--- src/rtl/iir_sched_pkg.sv ---
// Shared types and constants for the IIR cascade scheduler.
// Holds the scheduler state enum and the coefficient reset values.
package iir_sched_pkg;

    typedef enum logic [1:0] {
        IDLE   = 2'd0,
        LAUNCH = 2'd1,
        WAIT   = 2'd2,
        DONE   = 2'd3
    } sched_state_e;

    localparam logic [31:0] COEF_A_RST = 32'h4000_0000;
    localparam logic [31:0] COEF_B_RST = 32'hc77f_fc00;

endpackage

--- src/rtl/iir_coef_bank.sv ---
// Shadow/active coefficient storage for the time-multiplexed sections.
// Ports: clk, rst_n; shadow write (we, waddr, wdata_a/b); copy strobe;
// combinational read of the active bank (raddr -> rdata_a/b).
module iir_coef_bank
    import iir_sched_pkg::*;
#(
    parameter int NUM_SECTIONS = 4,
    parameter int AW           = 2
) (
    input  logic          clk,
    input  logic          rst_n,
    input  logic          we,
    input  logic [AW-1:0] waddr,
    input  logic [31:0]   wdata_a,
    input  logic [31:0]   wdata_b,
    input  logic          copy,
    input  logic [AW-1:0] raddr,
    output logic [31:0]   rdata_a,
    output logic [31:0]   rdata_b
);

    logic [31:0] sh_a_q  [NUM_SECTIONS];
    logic [31:0] sh_b_q  [NUM_SECTIONS];
    logic [31:0] act_a_q [NUM_SECTIONS];
    logic [31:0] act_b_q [NUM_SECTIONS];
    logic [31:0] sh_a_d  [NUM_SECTIONS];
    logic [31:0] sh_b_d  [NUM_SECTIONS];
    logic [31:0] act_a_d [NUM_SECTIONS];
    logic [31:0] act_b_d [NUM_SECTIONS];

    // The copy reads the registered shadow, so a same-cycle write
    // lands in the shadow only and is not part of this commit.
    always_comb begin
        sh_a_d  = sh_a_q;
        sh_b_d  = sh_b_q;
        act_a_d = act_a_q;
        act_b_d = act_b_q;
        if (copy) begin
            act_a_d = sh_a_q;
            act_b_d = sh_b_q;
        end
        if (we && (int'(waddr) < NUM_SECTIONS)) begin
            sh_a_d[waddr] = wdata_a;
            sh_b_d[waddr] = wdata_b;
        end
    end

    always_ff @(posedge clk or negedge rst_n) begin
        if (!rst_n) begin
            for (int i = 0; i < NUM_SECTIONS; i++) begin
                sh_a_q[i]  <= COEF_A_RST;
                sh_b_q[i]  <= COEF_B_RST;
                act_a_q[i] <= COEF_A_RST;
                act_b_q[i] <= COEF_B_RST;
            end
        end else begin
            sh_a_q  <= sh_a_d;
            sh_b_q  <= sh_b_d;
            act_a_q <= act_a_d;
            act_b_q <= act_b_d;
        end
    end

    assign rdata_a = act_a_q[raddr];
    assign rdata_b = act_b_q[raddr];

endmodule

--- src/rtl/iir_cascade_scheduler.sv ---
// Schedules NUM_SECTIONS cascaded IIR sections onto one shared section.
// Ports: s_* sample in, m_* sample out, cfg_* coefficient load/commit,
// sec_* shared-section launch/operands/result, busy status.
module iir_cascade_scheduler
    import iir_sched_pkg::*;
#(
    parameter int WORD_LENGTH_X   = 23,
    parameter int NUM_SECTIONS    = 4,
    parameter int SECTION_LATENCY = 3,
    localparam int W  = WORD_LENGTH_X + 8,
    localparam int AW = (NUM_SECTIONS > 1) ? $clog2(NUM_SECTIONS) : 1
) (
    input  logic          clk,
    input  logic          rst_n,
    input  logic          s_valid,
    output logic          s_ready,
    input  logic [W-1:0]  s_data,
    output logic          m_valid,
    input  logic          m_ready,
    output logic [W-1:0]  m_data,
    input  logic          cfg_we,
    input  logic [AW-1:0] cfg_addr,
    input  logic [31:0]   cfg_coef_a,
    input  logic [31:0]   cfg_coef_b,
    input  logic          cfg_commit,
    output logic          sec_start,
    output logic [W-1:0]  sec_x,
    output logic [31:0]   sec_coef_a,
    output logic [31:0]   sec_coef_b,
    input  logic [W-1:0]  sec_y,
    output logic          busy
);

    localparam int CW = (SECTION_LATENCY > 1) ? $clog2(SECTION_LATENCY) : 1;
    localparam logic [AW-1:0] LAST_IDX = AW'(NUM_SECTIONS - 1);
    localparam logic [CW-1:0] LAST_CNT = CW'(SECTION_LATENCY - 1);

    sched_state_e  state_q, state_d;
    logic [AW-1:0] idx_q, idx_d;
    logic [CW-1:0] cnt_q, cnt_d;
    logic [W-1:0]  work_q, work_d;
    logic          pend_q, pend_d;
    logic          armed_q, armed_d;
    logic          accept, last_wait, copy_fire;

    assign accept    = s_valid && s_ready;
    assign last_wait = (state_q == WAIT) && (cnt_q == LAST_CNT);

    // Commit waits for an idle cycle with no accept so that the
    // active bank never changes while a sample is in flight.
    assign copy_fire = (pend_q || cfg_commit) && (state_q == IDLE) && !accept;

    always_ff @(posedge clk or negedge rst_n) begin
        if (!rst_n) state_q <= IDLE;
        else        state_q <= state_d;
    end

    always_comb begin
        state_d = state_q;
        unique case (state_q)
            IDLE:    if (accept) state_d = LAUNCH;
            LAUNCH:  state_d = WAIT;
            WAIT:    if (last_wait) state_d = (idx_q == LAST_IDX) ? DONE : LAUNCH;
            DONE:    if (m_ready) state_d = IDLE;
            default: state_d = IDLE;
        endcase
    end

    always_comb begin
        s_ready   = (state_q == IDLE) && armed_q;
        busy      = (state_q != IDLE);
        sec_start = (state_q == LAUNCH);
        m_valid   = (state_q == DONE);
        m_data    = (state_q == DONE) ? work_q : '0;
        sec_x     = work_q;
    end

    always_comb begin
        idx_d   = idx_q;
        cnt_d   = cnt_q;
        work_d  = work_q;
        armed_d = 1'b1;
        pend_d  = (pend_q || cfg_commit) && !copy_fire;
        if (accept) begin
            work_d = s_data;
            idx_d  = '0;
        end
        if (state_q == LAUNCH) cnt_d = '0;
        if (state_q == WAIT)   cnt_d = cnt_q + CW'(1);
        if (last_wait) begin
            work_d = sec_y;
            if (idx_q != LAST_IDX) idx_d = idx_q + AW'(1);
        end
    end

    always_ff @(posedge clk or negedge rst_n) begin
        if (!rst_n) begin
            idx_q   <= '0;
            cnt_q   <= '0;
            work_q  <= '0;
            pend_q  <= 1'b0;
            armed_q <= 1'b0;
        end else begin
            idx_q   <= idx_d;
            cnt_q   <= cnt_d;
            work_q  <= work_d;
            pend_q  <= pend_d;
            armed_q <= armed_d;
        end
    end

    iir_coef_bank #(
        .NUM_SECTIONS (NUM_SECTIONS),
        .AW           (AW)
    ) u_bank (
        .clk     (clk),
        .rst_n   (rst_n),
        .we      (cfg_we),
        .waddr   (cfg_addr),
        .wdata_a (cfg_coef_a),
        .wdata_b (cfg_coef_b),
        .copy    (copy_fire),
        .raddr   (idx_q),
        .rdata_a (sec_coef_a),
        .rdata_b (sec_coef_b)
    );

endmodule
--- config.mk ---
export PLATFORM = asap7
export DESIGN_NAME = iir_cascade_scheduler
export DESIGN_NICKNAME = d
export VERILOG_FILES = /design/src/rtl/iir_sched_pkg.sv /design/src/rtl/iir_coef_bank.sv /design/src/rtl/iir_cascade_scheduler.sv
export SDC_FILE = /design/constraint.sdc
export NUM_CORES = 1
export LEC_CHECK = 0
export ABC_AREA = 0
export BUFFER_PORTS_ARGS = -buffer_cell BUFx2_ASAP7_75t_R
export CELL_PAD_IN_SITES_DETAIL_PLACEMENT = 0
export CELL_PAD_IN_SITES_GLOBAL_PLACEMENT = 1
export CORE_MARGIN = 0.5
export CORE_UTILIZATION = 25
export CORNER = WC
export CTS_CLUSTER_DIAMETER = 10
export DETAILED_ROUTE_END_ITERATION = 6
export MAX_ROUTING_LAYER = M5
export PLACE_DENSITY_LB_ADDON = 0.1
export SLEW_MARGIN = 10
export SYNTH_ARGS = -nofsm -noshare
export SYNTH_HDL_FRONTEND = slang
export SYNTH_SLANG_ARGS = --single-unit
--- constraint.sdc ---
# times in ps, capacitances in fF
create_clock -name clk -period 1155 [get_ports clk]
set_clock_uncertainty 5 [all_clocks]
set_input_delay 0 -clock clk [delete_from_list [all_inputs] [get_ports clk]]
set_output_delay 0 -clock clk [all_outputs]
set_load 0.5 [all_outputs]
==> results of run 1 <==
==> cell usage after synthesis (2+ instances only) <==
library cell  number  area (µm²)
BUFx3             10       0.875
AO21x1           415        36.3
NAND2x1          227        19.9
OA211x2           66        7.70
AND3x1             8       0.700
BUFx2            142        10.4
OA21x2           163        16.6
BUFx4f            19        2.22
AND2x2           191        16.7
OR3x1              3       0.262
INVx1            173        7.57
AND4x1             2       0.204
AOI21x1          129        15.0
DFFASRHQNx1      551         209
NOR2x1           322        28.2
==> power breakdown <==
group / switching (mW) / total, mW / leakage [nW] / internal (mW)
Combinational: 0.397 / 0.843 / 2650 / 0.444
Clock: 0.188 / 0.427 / 388 / 0.238
Sequential: 0.102 / 0.757 / 1370 / 0.654
Total: 0.686 / 2.03 / 4410 / 1.34
==> worst register-to-register path, delay by kind of cell (launching register included) <==
kind                   cells  stage delay, ps
buffers and inverters      2             175
and+or+nand+nor            2             206
AOI/OAI and AO/OA          2              79
DFF                        1             153
==> flip-flops by register name, indices dropped and copies added (netlist names) <==
register        count
state_q             2
armed_q             1
sec_x              31
cnt_q               2
u_bank.act_b_q    128
u_bank.sh_b_q     128
u_bank.act_a_q    128
pend_q              1
idx_q               2
u_bank.sh_a_q     128
==> layout make-up <==
type                       instances  share of cell area
clock inverter                    20             0.00808
multi-input combinational       1533               0.297
timing repair buffer             884               0.138
inverter                         173              0.0158
tie                              552              0.0503
sequential                       551               0.435
tap                              356              0.0216
clock buffer                      58              0.0333
==> what timing repair did <==
action | in CTS | in global routing
hold buffers | 577 | 0
hold endpoints to repair | 473 | 0
setup buffers | 0 | 0
==> worst max path at each step <==
stage,from,to,slack (ps),cells past startpoint
floorplan,armed_q,u_bank.act_b_q[100],720,8
global placement,idx_q[0],sec_coef_b[22],497,6
detailed placement,idx_q[0],sec_coef_b[23],498,6
CTS,idx_q[0],sec_coef_b[23],335,6
global route,idx_q[0],sec_coef_b[23],295,6
finish,idx_q[0],sec_coef_b[15],364,6
==> routing by layer <==
metal  vias to the layer above  part of all wire
M1                        9902                 -
M2                       15200              0.44
M3                         938              0.48
M4                         218             0.050
M5                           0             0.028
M6                           0                 0
M7                           -                 0
==> through the flow <==
stage           util  cell area (µm²)  instances
4_1_cts        0.325              480       4127
6_report       0.325              480       4127
2_1_floorplan      -              397       2981
3_5_place_dp   0.283              418       3472
3_3_place_gp   0.283              418       3472
5_1_grt        0.325              480       4127
==> cells by family (layout without fill, tap and decap cells) <==
logic type,Yosys count,in the layout,synth area share
AO/OA/AOI/OAI,777,777,0.205
AND/OR/NAND/NOR,755,755,0.178
flip-flops,551,551,0.561
buffers and inverters,345,1135,0.0568
other,1,552,0.000117
XOR/XNOR,1,1,0.000430
==> reports/summary.txt, run 1 <==
share of cells above drive strength 1: 0.367
sequential cell area: 209 µm²
GRT Total Usage: 0.0918
CTS clk-pin slew, worst paths: 21 ps
CP Class: reg2out
Slew Viols, Final: 0
DR WL/cell: 2.22 µm
Multi-input gate area: 143 µm²
Hold Path Origin: sec_y[14]
Final period util: 0.685
routability cong.: 0.552
Detail Route Antenna Nets: 0
most common cell after layout, fill and taps aside: BUFx2
ys flop type: DFFASRHQNx1
Crit. End Element: output port
Initial Utilization: 0.252
Yosys warnings: 1
Distinct cells, synth: 24
sequential fraction of the synthesis area: 0.561
vias per cell: 6.37
worst r2r src: state_q[0]
slowest stage delay, CP: 118 ps
final hold vios: 0
clock sink count: 551
Top delay family on crit path: buffers and inverters
Arr. time, crit path: 786 ps
post-synthesis register bit count: 551
root buffer cell: BUFx8
critical path's most frequent cell: BUFx2
largest net degree at the start of global routing: 91
Clock Tree Buf Depth: 3
initial drt markers: 516
first-pass GRT wire length: 14200 µm
highest-count cells in the layout ignoring fill and taps: BUFx2, TIEHIx1, DFFASRHQNx1, AO21x1, NOR2x1
Crit-path slowest cell: BUFx2
Peak supply drop: 1590 µV
Hold Path End: sec_x[14]
status: finished, final reports clean
reg-to-reg setup timing slack: 493 ps
filler cell count: 7245
final setup vio count: 0
CTS tree: done
DRT Pass-1 Iters: 4
M3 wire len: 4440 µm
Power Density: 4220 nW/µm²
Buffers on Ports: 263
crit path max fanout: 69
full die area: 1570 µm²
Die Y: 39.6 µm
Lkg Pwr: 4410 nW
Routed WL: 9180 µm
Worst setup SP type: flop
Max transition margin: 0.186
die width: 39.6 µm
# DRC: 0
final hold slack: 15.0 ps
GR Layer Usage M2: 0.174
GR Overflow Total: 0
R2R depth: 6
Hold Path Depth: 7
Fmax: 1260 MHz
critical-path cell list: BUFx6f > INVx3 > BUFx2 > OA211x2 > AO21x1 > BUFx2
post-route minimum period: 791 ps
Mapped Cells: 2430
Via Count: 26300
critical path required time: 1150 ps
Max-Cap Viols: 0
syn avg cell area: 0.153 µm²
hpwl dp: 5470 µm
WL M2: 4020 µm
Synth-to-Final Area Change: 28.7%
RSZ-0062 raised after global routing: no
H-tree depth: 2
Min-Delay Path Class: in2reg
Final TNS setup: 0 ps
Final Worst Setup Slack: 364 ps
vias in the first global route: 25400
synthesized area: 373 µm²
dpl ws: 498 ps
TritonCTS Buffers: 43
Least-Margin Pin Slew: 260 ps
DR WL M4: 462 µm
Overall Power: 2.03 mW
M4 usage: 0.0121
worst path bufs/invs: 4
antenna cells: 0
M3 Use GR: 0.144
worst skew pair latency: 145 ps
Final #Nets: 3872
ys async rst share: 1.00
FP Rows: 142
IO Pins: 264
Core Footprint: 1480 µm²
grt peak-use layer: M2
reg-to-reg endpoint: u_bank.act_b_q[49]
Power figures use the tool's default switching activity.
==> run 2, diff against run 1 <==
ABC_AREA = 1   (was 0)
clock period = 717 ps   (was 1155 ps; I/O delays follow)
==> run 2 against run 1 <==
  * Global-route usage rose by 0.62 points
  * First-iteration DRC count fell by 19%
  * Highest routed layer unchanged
  * Synthesized cell count grew 25%
  * Area after synthesis up 12%
  * Combinational power grew 95%
  * Final cell count rose by 19%
  * Largest cell class unchanged
  * Clock-buffer cell count rose by 1
  * Sequential cell count unchanged
  * Register-to-register slack worse by 390 ps
  * Wire length grew 19%
  * Cell area up 12%
==> reports/summary.txt, run 2 <==
synth top area cells: DFFASRHQNx1, NAND2x1, OAI21x1 (was DFFASRHQNx1, AO21x1, NOR2x1)
Adder-Cell Fraction of Synth Area: 0 (unchanged)
sw frac: 0.393 (was 0.339)
routability cong.: 0.555 (was 0.552)
Distinct cells, synth: 24 (unchanged)
share of cells above drive strength 1: 0.279 (was 0.367)
Hold Path Depth: 7 (unchanged)
ys async rst share: 1.00 (unchanged)
# DRC: 0 (unchanged)
Top delay family on crit path: buffers and inverters (unchanged)
IO Pins: 264 (unchanged)
filler cell count: 8411 (was 7245)
Multi-input gate area: 168 µm² (was 143 µm²)
final hold slack: 15.5 ps (was 15.0 ps)
Die Y: 41.9 µm (was 39.6 µm)
GR Overflow Total: 0 (unchanged)
Lkg Pwr: 4740 nW (was 4410 nW)
Final #Nets: 4648 (was 3872)
Core Footprint: 1660 µm² (was 1480 µm²)
final setup vio count: 0 (unchanged)
Yosys warnings: 1 (unchanged)
DR WL/cell: 2.22 µm (about the same)
worst path bufs/invs: 2 (was 4)
clock share of power: 0.205 (was 0.211)
FP Rows: 151 (was 142)
Worst setup SP type: flop (unchanged)
post-route minimum period: 617 ps
leading area contributor after synthesis: DFFASRHQNx1 (unchanged)
Routed WL: 11000 µm (was 9180 µm)
Mapped Cells: 3031 (was 2430)
antenna cells: 0 (unchanged)
Sw Pwr: 1.37 mW (was 686 µW)
largest net degree at the start of global routing: 69 (was 91)
fraction of the mapped netlist area in simple logic gates: 0.205 (was 0.178)
logic gate share of total power: 0.469 (was 0.416)
Buffers on Ports: 263 (unchanged)
highest-count cells in the layout ignoring fill and taps: BUFx2, NAND2x1, INVx1, TIEHIx1, DFFASRHQNx1 (was BUFx2, TIEHIx1, DFFASRHQNx1, AO21x1, NOR2x1)
Least-Margin Pin Slew: 236 ps (was 260 ps)
RSZ-0062 raised after global routing: no (unchanged)
full die area: 1760 µm² (was 1570 µm²)
post-synthesis register bit count: 551 (unchanged)
Arr. time, crit path: 612 ps (was 786 ps)
share of the synthesized area in the top cell type: 0.500 (was 0.561)
Clock Tree Buf Depth: 3 (unchanged)
Synth top cells by count: NAND2x1, INVx1, DFFASRHQNx1 (was DFFASRHQNx1, AO21x1, NOR2x1)
Max-Cap Viols: 0 (unchanged)
Final TNS setup: 0 ps (unchanged)
Synth-to-Final Area Change: 28.7% (about the same)
compound-cell area share of the yosys netlist: 0.196 (was 0.205)
critical path required time: 712 ps (was 1150 ps)
CTS clk-pin slew, worst paths: 23 ps (was 21 ps)
dpl ws: 198 ps (was 498 ps)
hpwl dp: 6260 µm (was 5470 µm)
Peak supply drop: 3040 µV (was 1590 µV)
cell depth of the worst setup path: 5 (was 6)
H-tree depth: 2 (unchanged)
synthesized area: 418 µm² (was 373 µm²)
Overall Power: 3.50 mW (was 2.03 mW)
Fmax: 1620 MHz
final hold vios: 0 (unchanged)
Max transition margin: 0.263 (was 0.186)
CTS tree: done (unchanged)
Final Worst Setup Slack: 100 ps (was 364 ps)
worst skew pair latency: 151 ps (was 145 ps)
GRT Total Usage: 0.0980 (was 0.0918)
critical-path cell list: NOR2x1 > BUFx3 > AOI22x1 > NAND2x1 > BUFx2 (was BUFx6f > INVx3 > BUFx2 > OA211x2 > AO21x1 > BUFx2)
root buffer cell: BUFx8 (unchanged)
Power Density: 6500 nW/µm² (was 4220 nW/µm²)
TritonCTS Buffers: 47 (was 43)
ys flop type: DFFASRHQNx1 (unchanged)
crit path max fanout: 20 (was 69)
DRT Pass-1 Iters: 4 (unchanged)
vias in the first global route: 28500 (was 25400)
CP Class: reg2out (unchanged)
Slew Viols, Final: 0 (unchanged)
Initial Utilization: 0.251 (was 0.252)
Detail Route Antenna Nets: 0 (unchanged)
initial drt markers: 416 (was 516)
vias per cell: 6.09 (was 6.37)
Via Count: 30000 (was 26300)
Final period util: 0.860
R2R depth: 11 (was 6)
sequential cell area: 209 µm² (unchanged)
most common cell after layout, fill and taps aside: BUFx2 (unchanged)
Min-Delay Path Class: in2reg (unchanged)
slowest stage delay, CP: 126 ps (was 118 ps)
Post-CTS Setup Inserts: 0 (unchanged)
syn avg cell area: 0.138 µm² (was 0.153 µm²)
clock sink count: 551 (unchanged)
Crit. End Element: output port (unchanged)
sequential fraction of the synthesis area: 0.500 (was 0.561)
most frequent cell after synthesis: NAND2x1 (was DFFASRHQNx1)
sequential power share: 0.326 (was 0.373)
Placed Cells: 4106 (was 3472)
Pint: 2.12 mW (was 1.34 mW)
first-pass GRT wire length: 16600 µm (was 14200 µm)
post-synthesis xor/xnor area fraction: 0.000767 (was 0.000430)
die width: 41.9 µm (was 39.6 µm)
largest family of logic cells by synthesized area: simple AND/OR/NAND/NOR gates (was compound AO/OA/AOI/OAI gates)
Crit-path slowest cell: DFFASRHQNx1 (was BUFx2)
final std cells w/o fill: 4929 (was 4127)
status: finished, final reports clean (unchanged)
CTS Hold Bufs: 737 (was 577)
-- run 2: tightest hold or removal path, delay by kind of cell --
family	cells	cell delay, ps
AO/OA/AOI/OAI	1	32
buffers and inverters	6	160
-- run 2: logic make-up (layout without fill, tap and decap cells) --
group / after synthesis / count (layout)
buffers and inverters: 750 / 1719
AOI/OAI and AO/OA: 776 / 776
DFF: 551 / 551
xor gates and xnor gates: 2 / 2
and+or+nand+nor: 951 / 951
other: 1 / 552
-- run 2: cell type report --
class,count,area share
flip-flops and latches,551,0.388
multi-input cells,1729,0.312
repair buffers,1077,0.151
inverters,556,0.0454
tie cells,552,0.0449
clock buffers,59,0.0298
well taps,378,0.0205
clock inverters,27,0.00816
-- run 2: through the flow --
step,area (µm²),util
after detailed placement,464,0.279
after CTS,538,0.323
after global routing,538,0.323
final,538,0.323
after floorplan,442,-
after global placement,464,0.279
-- run 2: final timing paths --
path	from	to	slack, ps
hold reg to reg	u_bank.sh_b_q[111]	u_bank.act_b_q[111]	89
setup reg to reg	state_q[1]	sec_x[29]	103
max in group asynchronous	rst_n	sec_x[4]	317
setup / recovery	idx_q[1]	sec_coef_a[3]	100
hold / removal	cfg_coef_b[5]	u_bank.sh_b_q[5]	16
min in group asynchronous	rst_n	u_bank.act_a_q[13]	31
-- run 2: per-layer routing --
metal  GRT usage  wire length [µm]  share of wire
M7             -                 0              0
M6             -                 0              0
M5        0.0118               219          0.020
M4        0.0134               524          0.048
M3         0.158              5450           0.50
M2         0.182              4750           0.43
-- run 2: power groups by stage --
| stage | clock, mW | combinational (mW) | sequential, mW |
|---|---|---|---|
| after floorplan | 0 | 1.22 | 1.14 |
| after CTS | 0.737 | 1.68 | 1.14 |
| after global placement | 0 | 1.53 | 1.15 |
| final | 0.717 | 1.64 | 1.14 |
| after detailed placement | 0 | 1.52 | 1.15 |
| after global routing | 0.763 | 1.77 | 1.15 |
